<file path="src/rtl/c2c_pkg.sv">
// Shared definitions for the Aurora chip-to-chip link controllers (master and slave side).
package c2c_pkg;

  typedef enum logic [2:0] {
    ST_ASSERT  = 3'd0,
    ST_PB_HOLD = 3'd1,
    ST_WAIT_CH = 3'd2,
    ST_UP      = 3'd3,
    ST_DOWN    = 3'd4
  } c2c_state_e;

  localparam int unsigned C2C_PMA_INIT_CYCLES = 1000;
  localparam int unsigned C2C_RESET_PB_HOLD   = 100;
  localparam int unsigned C2C_CHANNEL_TIMEOUT = 1048576;
  localparam int unsigned C2C_DROP_FILTER     = 16;
  localparam int unsigned C2C_CNT_W           = 8;

  function automatic int unsigned c2c_max3(int unsigned a, int unsigned b, int unsigned c);
    int unsigned m;
    m = (a > b) ? a : b;
    return (m > c) ? m : c;
  endfunction

endpackage

</file>
<file path="src/rtl/c2c_sync2.sv">
// Two-flop synchroniser for a single level signal; both flops clear to 0 on reset.
module c2c_sync2 (
  input  logic clk_i,
  input  logic rst_ni,
  input  logic d_i,
  output logic q_o
);

  logic meta_q;
  logic sync_q;

  always_ff @(posedge clk_i or negedge rst_ni) begin
    if (!rst_ni) begin
      meta_q <= 1'b0;
      sync_q <= 1'b0;
    end else begin
      meta_q <= d_i;
      sync_q <= meta_q;
    end
  end

  assign q_o = sync_q;

endmodule

</file>
<file path="src/rtl/c2c_master_link_ctrl.sv">
// Master-side Aurora C2C bring-up/recovery sequencer: pma_init -> reset_pb -> channel_up,
// then holds link_up until a filtered channel drop, a link error or a software reinit.
module c2c_master_link_ctrl
  import c2c_pkg::*;
#(
  parameter int unsigned PMA_INIT_CYCLES = C2C_PMA_INIT_CYCLES,
  parameter int unsigned RESET_PB_HOLD   = C2C_RESET_PB_HOLD,
  parameter int unsigned CHANNEL_TIMEOUT = C2C_CHANNEL_TIMEOUT,
  parameter int unsigned DROP_FILTER     = C2C_DROP_FILTER,
  parameter int unsigned CNT_W           = C2C_CNT_W
) (
  input  logic             aclk,
  input  logic             aresetn,
  input  logic             channel_up_async,
  input  logic             c2c_link_error,
  input  logic             reinit_req,
  input  logic             clear_counts,
  output logic             aurora_pma_init,
  output logic             aurora_reset_pb,
  output logic             link_up,
  output logic [2:0]       state,
  output logic [CNT_W-1:0] retry_count,
  output logic [CNT_W-1:0] drop_count
);

  localparam int unsigned TMR_W =
    $clog2(c2c_max3(PMA_INIT_CYCLES, RESET_PB_HOLD, CHANNEL_TIMEOUT)) + 1;
  localparam int unsigned FLT_W = $clog2(DROP_FILTER) + 1;

  localparam logic [TMR_W-1:0] PMA_LAST = TMR_W'(PMA_INIT_CYCLES - 1);
  localparam logic [TMR_W-1:0] PB_LAST  = TMR_W'(RESET_PB_HOLD - 1);
  localparam logic [TMR_W-1:0] CTO_LAST = TMR_W'(CHANNEL_TIMEOUT - 1);
  localparam logic [FLT_W-1:0] FLT_LAST = FLT_W'(DROP_FILTER - 1);

  c2c_state_e       state_q;
  logic [TMR_W-1:0] timer_q;
  logic [FLT_W-1:0] filt_q;
  logic             pma_init_q;
  logic             reset_pb_q;
  logic             link_up_q;
  logic [CNT_W-1:0] retry_q;
  logic [CNT_W-1:0] drop_q;
  logic [CNT_W-1:0] retry_inc;
  logic [CNT_W-1:0] drop_inc;
  logic             ch_up;

  c2c_sync2 u_ch_up_sync (
    .clk_i  (aclk),
    .rst_ni (aresetn),
    .d_i    (channel_up_async),
    .q_o    (ch_up)
  );

  assign retry_inc = (retry_q == '1) ? retry_q : retry_q + CNT_W'(1);
  assign drop_inc  = (drop_q == '1) ? drop_q : drop_q + CNT_W'(1);

  always_ff @(posedge aclk or negedge aresetn) begin
    if (!aresetn) begin
      state_q    <= ST_ASSERT;
      timer_q    <= '0;
      filt_q     <= '0;
      pma_init_q <= 1'b1;
      reset_pb_q <= 1'b1;
      link_up_q  <= 1'b0;
      retry_q    <= '0;
      drop_q     <= '0;
    end else begin
      if (clear_counts) begin
        retry_q <= '0;
        drop_q  <= '0;
      end
      // A software reinit overrides whatever the FSM would otherwise do this cycle.
      if (reinit_req) begin
        state_q    <= ST_ASSERT;
        timer_q    <= '0;
        pma_init_q <= 1'b1;
        reset_pb_q <= 1'b1;
        link_up_q  <= 1'b0;
      end else begin
        case (state_q)
          ST_ASSERT: begin
            if (timer_q == PMA_LAST) begin
              state_q    <= ST_PB_HOLD;
              timer_q    <= '0;
              pma_init_q <= 1'b0;
            end else begin
              timer_q <= timer_q + TMR_W'(1);
            end
          end
          ST_PB_HOLD: begin
            if (timer_q == PB_LAST) begin
              state_q    <= ST_WAIT_CH;
              timer_q    <= '0;
              reset_pb_q <= 1'b0;
            end else begin
              timer_q <= timer_q + TMR_W'(1);
            end
          end
          ST_WAIT_CH: begin
            if (ch_up) begin
              state_q   <= ST_UP;
              timer_q   <= '0;
              filt_q    <= '0;
              link_up_q <= 1'b1;
            end else if (timer_q == CTO_LAST) begin
              state_q    <= ST_ASSERT;
              timer_q    <= '0;
              pma_init_q <= 1'b1;
              reset_pb_q <= 1'b1;
              if (!clear_counts) retry_q <= retry_inc;
            end else begin
              timer_q <= timer_q + TMR_W'(1);
            end
          end
          ST_UP: begin
            if (c2c_link_error || (!ch_up && filt_q == FLT_LAST)) begin
              state_q   <= ST_DOWN;
              filt_q    <= '0;
              link_up_q <= 1'b0;
              if (!clear_counts) drop_q <= drop_inc;
            end else if (ch_up) begin
              filt_q <= '0;
            end else begin
              filt_q <= filt_q + FLT_W'(1);
            end
          end
          // ST_DOWN and the unused codes both restart the sequence.
          default: begin
            state_q    <= ST_ASSERT;
            timer_q    <= '0;
            pma_init_q <= 1'b1;
            reset_pb_q <= 1'b1;
            link_up_q  <= 1'b0;
          end
        endcase
      end
    end
  end

  assign aurora_pma_init = pma_init_q;
  assign aurora_reset_pb = reset_pb_q;
  assign link_up         = link_up_q;
  assign state           = state_q;
  assign retry_count     = retry_q;
  assign drop_count      = drop_q;

endmodule

</file>
<file path="config.mk">
export PLATFORM = asap7
export DESIGN_NAME = c2c_master_link_ctrl
export DESIGN_NICKNAME = d
export VERILOG_FILES = /design/src/rtl/c2c_pkg.sv /design/src/rtl/c2c_sync2.sv /design/src/rtl/c2c_master_link_ctrl.sv
export SDC_FILE = /design/constraint.sdc
export NUM_CORES = 1
export LEC_CHECK = 0
export BUFFER_PORTS_ARGS = -buffer_cell BUFx2_ASAP7_75t_R
export CAP_MARGIN = 5
export CELL_PAD_IN_SITES_DETAIL_PLACEMENT = 0
export CELL_PAD_IN_SITES_GLOBAL_PLACEMENT = 1
export CORE_MARGIN = 1
export CORE_UTILIZATION = 25
export CORNER = TC
export CTS_CLUSTER_DIAMETER = 10
export CTS_CLUSTER_SIZE = 20
export DETAILED_ROUTE_END_ITERATION = 10
export PLACE_DENSITY = 0.58
export SLEW_MARGIN = 10
export SYNTH_ARGS = -nofsm -noshare
export SYNTH_HDL_FRONTEND = slang
export SYNTH_SLANG_ARGS = --single-unit
</file>
<file path="constraint.sdc">
# times in ps, capacitances in fF
create_clock -name aclk -period 370 [get_ports aclk]
set_clock_uncertainty 20 [all_clocks]
set_input_delay 18.5 -clock aclk [delete_from_list [all_inputs] [get_ports aclk]]
set_output_delay 18.5 -clock aclk [all_outputs]
set_load 1 [all_outputs]
</file>
* After elaboration in Yosys (flattened, before gate mapping) *
Cells that the tools add are included.

word-level totals
  memories = 0
  bits in read-only memories = 0
  register bits after elaboration = 50
  output and inout port bits = 22
  logic and storage cells = 93
  memory bits (writable) = 0
  bits in latches = 0

cells by class
  reduce and logical (&&, ||, !) cells = 13
  equal/unequal tests = 23
  bitwise operators = 1
  shift-type cells = 0
  divide/modulo/power cells = 0
  order comparisons = 0
  mux-type cells = 42
  add/subtract/negate cells = 4
  $mul = 0

operators with widths
  kind                                                   count
  two-way mux 21 bit                                     5
  two-way mux 8 bit                                      13
  one-hot mux 21 bit (4 select lines)                    1
  adder 21 x 1 -> 21 bit, second input constant          1
  equality test 21 x 10 -> 1 bit, second input constant  1
  equality test 21 x 20 -> 1 bit, second input constant  1
  equality test 21 x 7 -> 1 bit, second input constant   1
  two-way mux 3 bit                                      6
  adder 8 x 1 -> 8 bit, second input constant            2
  equality test 8 bit, second input constant             2
  two-way mux 5 bit                                      3
  != test 3 bit, second input constant                   5
  one-hot mux 3 bit (4 select lines)                     1
  AND reduction 4 bit                                    3
  one-hot mux 5 bit (2 select lines)                     1
  two-way mux 1 bit                                      9
  one-hot mux 1 bit (3 select lines)                     3
  != test 2 x 1 -> 1 bit, second input constant          4
  equality test 3 x 2 -> 1 bit, second input constant    2
  != test 6 x 5 -> 1 bit, second input constant          1
  AND reduction 3 bit                                    2
  OR reduction 2 bit                                     3
  adder 5 x 1 -> 5 bit, second input constant            1
  equality test 5 x 4 -> 1 bit, second input constant    1
  other kinds (11)                                       11

* Depth between registers and ports, before layout *
Gate-level depths: netlist (run 1).

  depth after elaboration = 7
  depth in mapped cells = 9

* Cells and area by module *
From an unflattened synthesis (run 1), not the netlist that was laid out.

second synthesis, totals
  cells, all modules = 297
  area total of the unflattened synthesis = 42.122 sq um

by module, submodules not included
  module                instances  area each (sq um)  cells each  sequential area each (sq um)
  c2c_master_link_ctrl  1          41.174             292         18.196
  c2c_sync2             1          0.948              5           0.758

* Worst setup path before layout (run 1) *
No wires, ideal clock.

  path kind = register to register
  from = register timer_q[1]
  to = register retry_q[7] (netlist: retry_count[7])
  required time = 329.3 ps
  setup time = 20.7 ps
  path slack = 4.2 ps
  path buffers = 1
  arrival = 325.1 ps
  stages on the path, launching flop included = 8
  clock period less this slack = 365.8 ps
  cells stage by stage = DFFASRHQNx1 -> OR4x1 -> OR3x1 -> OR4x1 -> BUFx6f -> OR5x1 -> OA21x2 -> NOR2x1

between the ends
  word-level cells in the longest chain between the ends = 5
  elaborated cells between the ends (all ways) = 6

ends and longest elaborated chain
  element                             line                         text
  from (decl)                         c2c_master_link_ctrl.sv:36   logic [TMR_W-1:0] timer_q;
  from (signal assigned)              c2c_master_link_ctrl.sv:87   timer_q <= timer_q + TMR_W'(1);
  from (signal assigned)              c2c_master_link_ctrl.sv:96   timer_q <= timer_q + TMR_W'(1);
  from (signal assigned)              c2c_master_link_ctrl.sv:112  timer_q <= timer_q + TMR_W'(1);
  equality test 21 x 20 -> 1 bit (*)  c2c_master_link_ctrl.sv:105  end else if (timer_q == CTO_LAST) begin
  two-way mux 8 bit                   c2c_master_link_ctrl.sv:105
  two-way mux 8 bit                   c2c_master_link_ctrl.sv:100  if (ch_up) begin
  two-way mux 8 bit                   c2c_master_link_ctrl.sv:80   case (state_q)
  two-way mux 8 bit                   c2c_master_link_ctrl.sv:73   if (reinit_req) begin
  to (signal assigned)                c2c_master_link_ctrl.sv:110  if (!clear_counts) retry_q <= retry_inc;
  to (decl)                           c2c_master_link_ctrl.sv:41   logic [CNT_W-1:0] retry_q;

Mark *: on every way between the ends. The rest lies on a longest branch, timed or not.
A chain may end at the register's enable or synchronous reset.

* Worst setup path after layout (run 1) *
  from = register timer_q[2]
  to = register timer_q[14]

between the ends
  word-level cells in the longest chain between the ends = 5
  elaborated cells between the ends (all ways) = 10

ends and longest elaborated chain
  element                                                                   line
  adder 21 x 1 -> 21 bit or equality test 21 x 20 -> 1 bit (tied branches)  --
  two-way mux 21 bit                                                        c2c_master_link_ctrl.sv:105
  two-way mux 21 bit                                                        c2c_master_link_ctrl.sv:100
  one-hot mux 21 bit (4 select lines) (*)                                   c2c_master_link_ctrl.sv:80
  two-way mux 21 bit (*)                                                    c2c_master_link_ctrl.sv:73

Marked as above.

==> results of run 1 <==
-- sequential cells by signal (all words and copies together), names as in the netlist --
name / cells
timer_q: 21
drop_count: 8
retry_count: 8
filt_q: 5
state: 3
aurora_pma_init: 1
aurora_reset_pb: 1
link_up: 1
u_ch_up_sync.meta_q: 1
u_ch_up_sync.q_o: 1
-- routing by layer --
metal / part of all wire / wire (µm) / track usage / up-vias
M7: 0 / 0 / 0 / -
M6: 0 / 0 / 0 / 0
M5: 0.031 / 26 / 0.0160 / 0
M4: 0.052 / 44 / 0.0164 / 27
M3: 0.47 / 402 / 0.0898 / 115
M2: 0.44 / 377 / 0.115 / 1752
M1: - / - / - / 1173
-- stage by stage --
stage                     instances   util
after global placement          473  0.304
final                           498  0.317
after CTS                       495  0.315
after global routing            498  0.317
after detailed placement        473  0.304
after floorplan                 337      -
-- critical path: cells and delay by family, from the launching register on --
kind                   cells  cell delay (ps)
and+or+nand+nor            5              211
buffers and inverters      1               28
DFF                        1               65
AOI/OAI and AO/OA          1               35
-- Yosys cell counts, drive strengths merged, types with 7 or more instances --
cell and number:
DFFASRHQN 50, INV 35, AND3 22, OR4 22, NAND2 21, OR3 21
AND2 16, OR2 12, BUF 10, OAI21 10, NOR2 8, XNOR2 8
AO21 7, OA211 7
-- timing repair --
action                     4_1_cts  5_1_grt
hold endpoints to repair        38        0
gates resized for setup          0        2
hold buffers                    14        0
setup endpoints to repair        0       17
setup buffers                    0        3
-- cell families (layout without fill, tap and decap cells) --
| kind of cell | after synthesis | after routing | share of synthesized area |
|---|---|---|---|
| DFF | 50 | 50 | 0.457 |
| xor gates and xnor gates | 12 | 12 | 0.0475 |
| other | 1 | 50 | 0.00105 |
| and+or+nand+nor | 138 | 138 | 0.315 |
| buffers and inverters | 45 | 112 | 0.0619 |
| AOI/OAI and AO/OA | 42 | 42 | 0.118 |
-- cell type report --
class	instances	area share
timing repair buffer	69	0.108
multi-input combinational	192	0.386
inverter	35	0.0299
sequential	50	0.367
tie	50	0.0423
clock inverter	1	0.00141
clock buffer	7	0.0127
tap	94	0.0530
-- path summary, 6_finish.rpt --
path / from / endpoint / slack, ps / cells after the start
max: timer_q[2] / timer_q[14] / 7 / 7
min: reinit_req / link_up / 3 / 4
max reg2reg: timer_q[2] / timer_q[14] / 7 / 7
min reg2reg: u_ch_up_sync.meta_q / u_ch_up_sync.q_o / 26 / 1
max in group asynchronous: aresetn / aurora_pma_init / 242 / 5
min in group asynchronous: aresetn / state[2] / 5 / 5
-- where the power goes --
group | internal (mW) | total (mW) | switching, mW
registers | 0.124 | 0.137 | 0.0137
clock network | 0.0310 | 0.0819 | 0.0508
logic | 0.0748 | 0.163 | 0.0880
==> reports/qor.yml, run 1 <==
status: "complete, no violations"
maxCapViolCount: 0
top_level_ports: 28
regArea_um2: 19.0
crit_required_ps: 406
place_area_um2: 49.6
finalSetupViolCount: 0
final_max_slew_viol_count: 0
tightest_slew_ps: 132
port_buffers: 27
routed_via_density: 6.16
crit_type: "reg -> reg"
clk_pin_slew_ps: 27
clock_tree.root_cell: "BUFx4"
rsz0062_at_grt: "yes"
die_x_um: 14.9
synth_seq_area_share: 0.457
fillers: 811
die-area_um2: 221
routed_wl_um: 850
grt_max_degree: 29
coreArea_um2: 163
power_uw: 382
drive_above_1_share: 0.334
end_kind: "flip-flop"
whs_ps: 3.28
fin_crit_sh: 0.982
path_cells: "OR4x1 -> OR3x1 -> OR4x1 -> AO22x2 -> OR3x2 -> BUFx3 -> AND2x2"
synthCells: 288
cts_buffers: 5
place_ws_ps: 5.22
setup_ws_ps: 6.75
hold_class: "in -> reg"
tns_ps: 0
p_leak_nw: 39.5
ys_ff_latch: 50
start_util: 0.254
cp_common_cell: "OR4x1"
grt_pass1_wl_um: 1390
firstDrtPassIters: 4
yosysWarnings: 1
stdcell_area_um2: 51.7
synth_area_per_cell_um2: 0.144
grt_overflow: 0
place_congestion: 0.519
clkSinkCount: 50
place.detailed.hpwl_um: 623
worstPathArrival_ps: 399
syn-cell-area_um2: 41.5
yosys-top-cells-area: "DFFASRHQNx1 (46%), OR4x1 (5.4%), NAND2x1 (4.4%)"
n_antenna_cell: 0
nNetsFinal: 409
wire_per_inst_um: 1.71
critPathLaunchType: "flip-flop"
synth.largest_area_cell: "DFFASRHQNx1"
drcViolationCount: 0
die_h_um: 14.9
synth_cell_types: 32
clock_latency_ps: 60
synth-main-ff-cell: "DFFASRHQNx1"
min_period_ps: 363
rows: 47
final-hold-violation-count: 0
peakVddDrop_mv: 2.14
slowest_delay_ps: 65
drtIter0Drc: 34
max_freq_mhz: 2750
multiInputGateArea_um2: 19.9
areaGrowthSynthToFinish_pct: 24.6
pwr_density_cell_nw_per_um2: 7390
async_flop_share: 1.00
grt_pass1_vias: 2872
clock_path_buffers: 2
cts_max_level: 2
cp_slowest_cell: "DFFASRHQNx1"
maxSlewHeadroom: 0.587
layout_common_cells: "DFFASRHQNx1 (50), TIEHIx1 (50), BUFx2 (43)"
crit_path_max_fanout: 6
cts_tree: "built"
yosysTopAreaCellShare: 0.457
vias: 3067
ant_nets: 0
grt_use_total: 0.0483
Note: power is estimated with default switching activity, not from simulation.
==> inputs of run 2 (changes only) <==
Settings changed: SYNTH_HIERARCHICAL set to 1, SYNTH_MINIMUM_KEEP_SIZE set to 0.
==> reports/qor.yml, run 2 <==
reg2reg_depth: 6  # -1
status: "complete, no violations"
crit_family: "simple AND/OR/NAND/NOR gates"
yosysTopAreaCellShare: 0.450  # -0.00696
rsz0062_at_grt: "no"
highest_layer: "M5"
firstDrtPassIters: 2  # -2
cp.buffers_inverters: 0  # -1
top_register: "timer_q"
finalSetupViolCount: 0  # unchanged
slowest_delay_ps: 79  # +14 ps
grt_pass1_wl_um: 1440  # +3.1%
p_leak_nw: 37.7  # -4.6%
die_x_um: 15.0  # +0.67%
place_congestion: 0.525  # +1.2%
grt_overflow: 0  # unchanged
ant_nets: 0  # unchanged
cts_max_level: 2  # unchanged
tightest_slew_ps: 94.5  # -37.6 ps
start_util: 0.257  # +0.00286
synth_cell_types: 35  # +9.4%
cts-resized-gates: 0  # unchanged
vias: 3047  # -0.65%
n_antenna_cell: 0  # unchanged
synth_area_per_cell_um2: 0.142  # -1.5%
final_max_slew_viol_count: 0  # unchanged
place.detailed.hpwl_um: 660  # +6.0%
die-area_um2: 224  # +1.3%
regArea_um2: 19.0  # unchanged
wl_m4_um: 52  # +18%
crit_path_max_fanout: 4  # -2
clkSinkCount: 50  # unchanged
synth_commonest_cells: "DFFASRHQNx1 (50), INVx1 (34), AND3x1 (27)"
clock_tree.root_cell: "BUFx4"
port_buffers: 27  # unchanged
wl_m2_um: 360  # -4.5%
postLayoutCoreUtil: 0.315  # -0.00168
maxCapViolCount: 0  # unchanged
switching_power_uw: 141  # -7.3%
yosysWarnings: 33  # +32
cts_tree: "built"
max_freq_mhz: 2850  # +3.4%
grt_use_total: 0.0492  # +0.000932
die_h_um: 15.0  # +0.67%
final-hold-violation-count: 0  # unchanged
path_cells: "OR5x1 -> AO31x2 -> OR4x1 -> OR3x1 -> XOR2x2 -> AND2x4"
fin_crit_sh: 0.950  # -0.0319
yosysMostFrequentCell: "DFFASRHQNx1"
seqPwrFrac: 0.376  # +0.017
critPathLaunchType: "flip-flop"
cp-startpoint: "timer_q[1]"
worstPathArrival_ps: 378  # -21 ps
p_int_uw: 210  # -8.6%
clock_latency_ps: 60  # about the same
maxSlewHeadroom: 0.705  # +0.117
pwr_density_cell_nw_per_um2: 6800  # -8.0%
reg2reg_from: "timer_q[1]"
ys_ff_latch: 50  # unchanged
hold_class: "in -> async"
syn-cell-area_um2: 42.1  # +1.5%
min_period_ps: 351  # -11.8 ps
areaGrowthSynthToFinish_pct: 22.5
top_level_ports: 28  # unchanged
clk_pin_slew_ps: 28  # about the same
crit_required_ps: 397  # -9 ps
tns_ps: 0  # unchanged
drtIter0Drc: 25  # -26%
synth-main-ff-cell: "DFFASRHQNx1"
rows: 47  # unchanged
wl_m3_um: 437  # +8.7%
synthCells: 297  # +3.1%
async_flop_share: 1.00  # unchanged
cts_buffers: 5  # unchanged
coreArea_um2: 164  # +0.42%
routed_via_density: 6.13  # -0.45%
synth.largest_area_cell: "DFFASRHQNx1"
drcViolationCount: 0  # unchanged
combPwrFrac: 0.367  # -0.059
routed_wl_um: 870  # +2.4%
crit_type: "reg -> reg"
multiInputGateArea_um2: 20.4  # +2.6%
drive_above_1_share: 0.303  # -0.0314
end_kind: "flip-flop"
crit_cells: 6  # -1
clkPwrFrac: 0.257  # +0.043
wire_per_inst_um: 1.75  # +2.6%
largest_register_ffs: 21  # unchanged
layout_common_cells: "DFFASRHQNx1 (50), TIEHIx1 (50), BUFx2 (45)"
grt_max_degree: 20  # -31%
yosys-top-cells-area: "DFFASRHQNx1 (45%), AND3x1 (5.6%), NAND2x1 (4.8%)"
peakVddDrop_mv: 2.17  # +1.8%
nNetsFinal: 408  # -0.24%
clock_path_buffers: 2  # unchanged
fillers: 796  # -1.8%
synth_seq_area_share: 0.450  # -0.00696
power_uw: 351  # -8.1%
swShare: 0.403  # +0.00346
cp_slowest_cell: "DFFASRHQNx1"
grt_pass1_vias: 2919  # +1.6%
run 2: cell types whose count changed after synthesis, moves of 3 or more:
| cell | before | now |
|---|---|---|
| OR4x1 | 22 | 15 |
| AND2x2 | 15 | 10 |
| OR3x1 | 21 | 15 |
| BUFx2 | 6 | 11 |
| NOR2x1 | 8 | 15 |
| AND3x1 | 18 | 27 |
| AND4x1 | 6 | 9 |
| XNOR2x1 | 3 | 0 |
| AND3x2 | 4 | 1 |
| AND5x1 | 0 | 3 |
| BUFx6f | 4 | 1 |
run 2: metal layers:
layer / up-vias / GRT usage
M1: 1181 / -
M3: 130 / 0.0969
M5: 0 / 0.0145
M4: 23 / 0.0128
M7: - / 0
M6: 0 / 0
M2: 1713 / 0.116
run 2: final timing paths:
check / slack [ps] / endpoint
setup / recovery: 19 / timer_q[18]
hold / removal: 3 / timer_q[5]
setup reg to reg: 19 / timer_q[18]
hold reg to reg: 31 / u_ch_up_sync/q_o
max in group asynchronous: 269 / aurora_pma_init
min in group aclk: 8 / drop_count[5]
run 2: area by class of cell:
type	instances	area share
Tie cell	50	0.0424
Multi-Input combinational cell	196	0.396
Sequential cell	50	0.367
Clock inverter	2	0.00282
Clock buffer	6	0.0133
Inverter	37	0.0328
Timing Repair Buffer	62	0.0924
Tap cell	94	0.0531
run 2: what timing repair did:
| item | 4_1_cts | 5_1_grt |
|---|---|---|
| endpoints found under the setup margin | 0 | 0 |
| setup buffers | 0 | 0 |
| hold endpoints to repair | 45 | 1 |
| hold buffers | 17 | 1 |
run 2: worst register-to-register path: stages (launching register included):
cell	delay, ps
DFFASRHQNx1	79
OR5x1	61
AO31x2	32
OR4x1	47
OR3x1	43
XOR2x2	40
AND2x4	18
run 2: power by group through the flow:
stage	combinational, mW	sequential (mW)	clock [mW]
floorplan	0.101	0.130	0
global placement	0.126	0.135	0
detailed placement	0.126	0.136	0
CTS	0.130	0.132	0.0938
global route	0.137	0.133	0.0983
finish	0.129	0.132	0.0903
run 2: kinds of logic after synthesis:
family | share of synthesized area
simple gates | 0.325
compound gates | 0.122
other cells | 0.00208
xor+xnor | 0.0381
buf+inv | 0.0627
flops | 0.450
run 2: stage by stage:
step           setup WS [ps]  instance area (µm²)  hold WS (ps)  std cells
2_1_floorplan           12.7                 44.2         -28.2        345
3_3_place_gp            25.3                 49.5          4.01        471
3_5_place_dp            23.0                 49.5          4.10        471
4_1_cts                 19.3                 51.5        0.0522        496
5_1_grt                 12.0                 51.6          6.96        497
6_report                18.6                 51.6          3.41        497
==> inputs of run 3 (changes only) <==
Settings changed: PLACE_DENSITY 0.58 to 0.6.
==> reports/qor.yml, run 3 (synthesis gave the netlist of run 2 again) <==
routed_wl_um: 889  # +2.2%
ant_nets: 0  # unchanged
cts_max_level: 2  # unchanged
start_util: 0.257  # unchanged
reg2reg_slack_ps: 18  # about the same
wl_m4_um: 56  # +7.7%
nNetsFinal: 407  # -0.25%
largest_register_ffs: 21  # unchanged
min_period_ps: 352  # +0.610 ps
clk_pin_slew_ps: 28  # about the same
tns_ps: 0  # unchanged
endpoint: "timer_q[15]"
n_antenna_cell: 0  # unchanged
crit_type: "reg -> reg"
areaGrowthSynthToFinish_pct: 21.9
reg2reg_from: "timer_q[1]"
drive_above_1_share: 0.299  # -0.00348
clock_latency_ps: 59  # about the same
peakVddDrop_mv: 2.32  # +6.9%
grt_max_degree: 27  # +35%
top_register: "timer_q"
max_freq_mhz: 2840  # -0.17%
final-hold-violation-count: 0  # unchanged
maxCapViolCount: 0  # unchanged
routed_via_density: 6.32  # +3.0%
grt_pass1_vias: 2875  # -1.5%
fin_crit_sh: 0.951  # +0.00165
place_congestion: 0.519  # -1.2%
cts-resized-gates: 0  # unchanged
cts_tree: "built"
cp-startpoint: "timer_q[1]"
crit_path_max_fanout: 4  # unchanged
fin_cells: 495  # -0.40%
die_h_um: 15.0  # unchanged
wl_m2_um: 383  # +6.4%
pwr_density_cell_nw_per_um2: 6620  # -2.7%
crit_required_ps: 393  # -4 ps
drcViolationCount: 0  # unchanged
vias: 3127  # +2.6%
end_kind: "flip-flop"
cts_buffers: 5  # unchanged
wire_per_inst_um: 1.80  # +2.6%
drtIter0Drc: 31  # +24%
grt_pass1_wl_um: 1430  # -0.28%
maxSlewHeadroom: 0.611  # -0.0941
clkSinkCount: 50  # unchanged
p_leak_nw: 37.2  # -1.3%
layout_common_cells: "DFFASRHQNx1 (50), TIEHIx1 (50), BUFx2 (47)"
rows: 47  # unchanged
finalSetupViolCount: 0  # unchanged
grt_use_total: 0.0494  # +0.000219
grt_overflow: 0  # unchanged
status: "complete, no violations"
critPathLaunchType: "flip-flop"
clock_tree.root_cell: "BUFx4"
die-area_um2: 224  # unchanged
clock_path_buffers: 2  # unchanged
timing.rr.end: "timer_q[15]"
coreArea_um2: 164  # unchanged
worstPathArrival_ps: 375  # -4 ps
reg2reg_depth: 6  # unchanged
firstDrtPassIters: 2  # unchanged
post-cts-setup-buffers: 0  # unchanged
port_buffers: 27  # unchanged
rsz0062_at_grt: "no"
tightest_slew_ps: 125  # +30.1 ps
placed_cells: 469  # -0.42%
die_x_um: 15.0  # unchanged
top_level_ports: 28  # unchanged
wl_m3_um: 429  # -1.8%
place.detailed.hpwl_um: 654  # -1.0%
hold_class: "in -> async"
final_max_slew_viol_count: 0  # unchanged
-- run 3: cell types whose count changed in the layout (fill, tap and decap cells not counted), sizes merged --
cell	previous run	this run
INV	39	38
BUF	68	67
-- run 3: area by class of cell --
class                           instances  area (µm²)
Tie cell                               50        2.19
Clock inverter                          1      0.0875
Tap cell                               94        2.74
Inverter                               37        1.69
Fill cell                             816         112
Clock buffer                            6       0.583
Sequential cell                        50        19.0
Multi-Input combinational cell        196        20.4
Timing Repair Buffer                   61        4.67
-- run 3: report_power, final --
| part | leakage, nW | switching [mW] | total, mW | internal (mW) |
|---|---|---|---|---|
| clock | 0.767 | 0.0517 | 0.0804 | 0.0287 |
| sequential | 7.34 | 0.0178 | 0.133 | 0.116 |
| combinational | 29.1 | 0.0697 | 0.126 | 0.0564 |
-- run 3: worst max-delay path, cell delays in order, from the launching register on --
cell and delay, ps:
DFFASRHQNx1 78, OR5x1 61, AO31x2 30, OR5x1 58
OR2x2 34, XOR2x2 34, AND2x2 19
-- run 3: repair_timing --
action | in CTS | in global routing
hold buffers | 17 | 2
hold endpoints to repair | 40 | 3
endpoints found under the setup margin | 0 | 0
-- run 3: worst min-delay path by stage --
| stage | start | end | cells past startpoint |
|---|---|---|---|
| finish | aresetn | drop_count[0] | 5 |
| global route | aresetn | drop_count[0] | 5 |
| global placement | channel_up_async | u_ch_up_sync/meta_q | 1 |
| floorplan | aresetn | aurora_pma_init | 0 |
| CTS | c2c_link_error | filt_q[3] | 5 |
| detailed placement | channel_up_async | u_ch_up_sync/meta_q | 1 |
-- run 3: stage by stage --
stage / worst slack (ps) / util / cell area [µm²] / power [mW] / hold slack, ps
3_3_place_gp: 21.7 / 0.301 / 49.3 / 0.259 / 4.05
5_1_grt: 7.77 / 0.314 / 51.4 / 0.356 / 1.85
4_1_cts: 17.6 / 0.313 / 51.2 / 0.344 / 0.255
6_report: 17.9 / 0.314 / 51.4 / 0.340 / 1.25
2_1_floorplan: 12.7 / - / 44.2 / 0.230 / -28.2
3_5_place_dp: 21.6 / 0.301 / 49.3 / 0.260 / 4.04
-- run 3: routing by layer --
metal,vias to the layer above,track usage,part of all wire
M1,1178,-,-
M2,1800,0.114,0.43
M3,131,0.0973,0.48
M4,18,0.0138,0.063
M5,0,0.0162,0.024
M6,0,0,0
M7,-,0,0
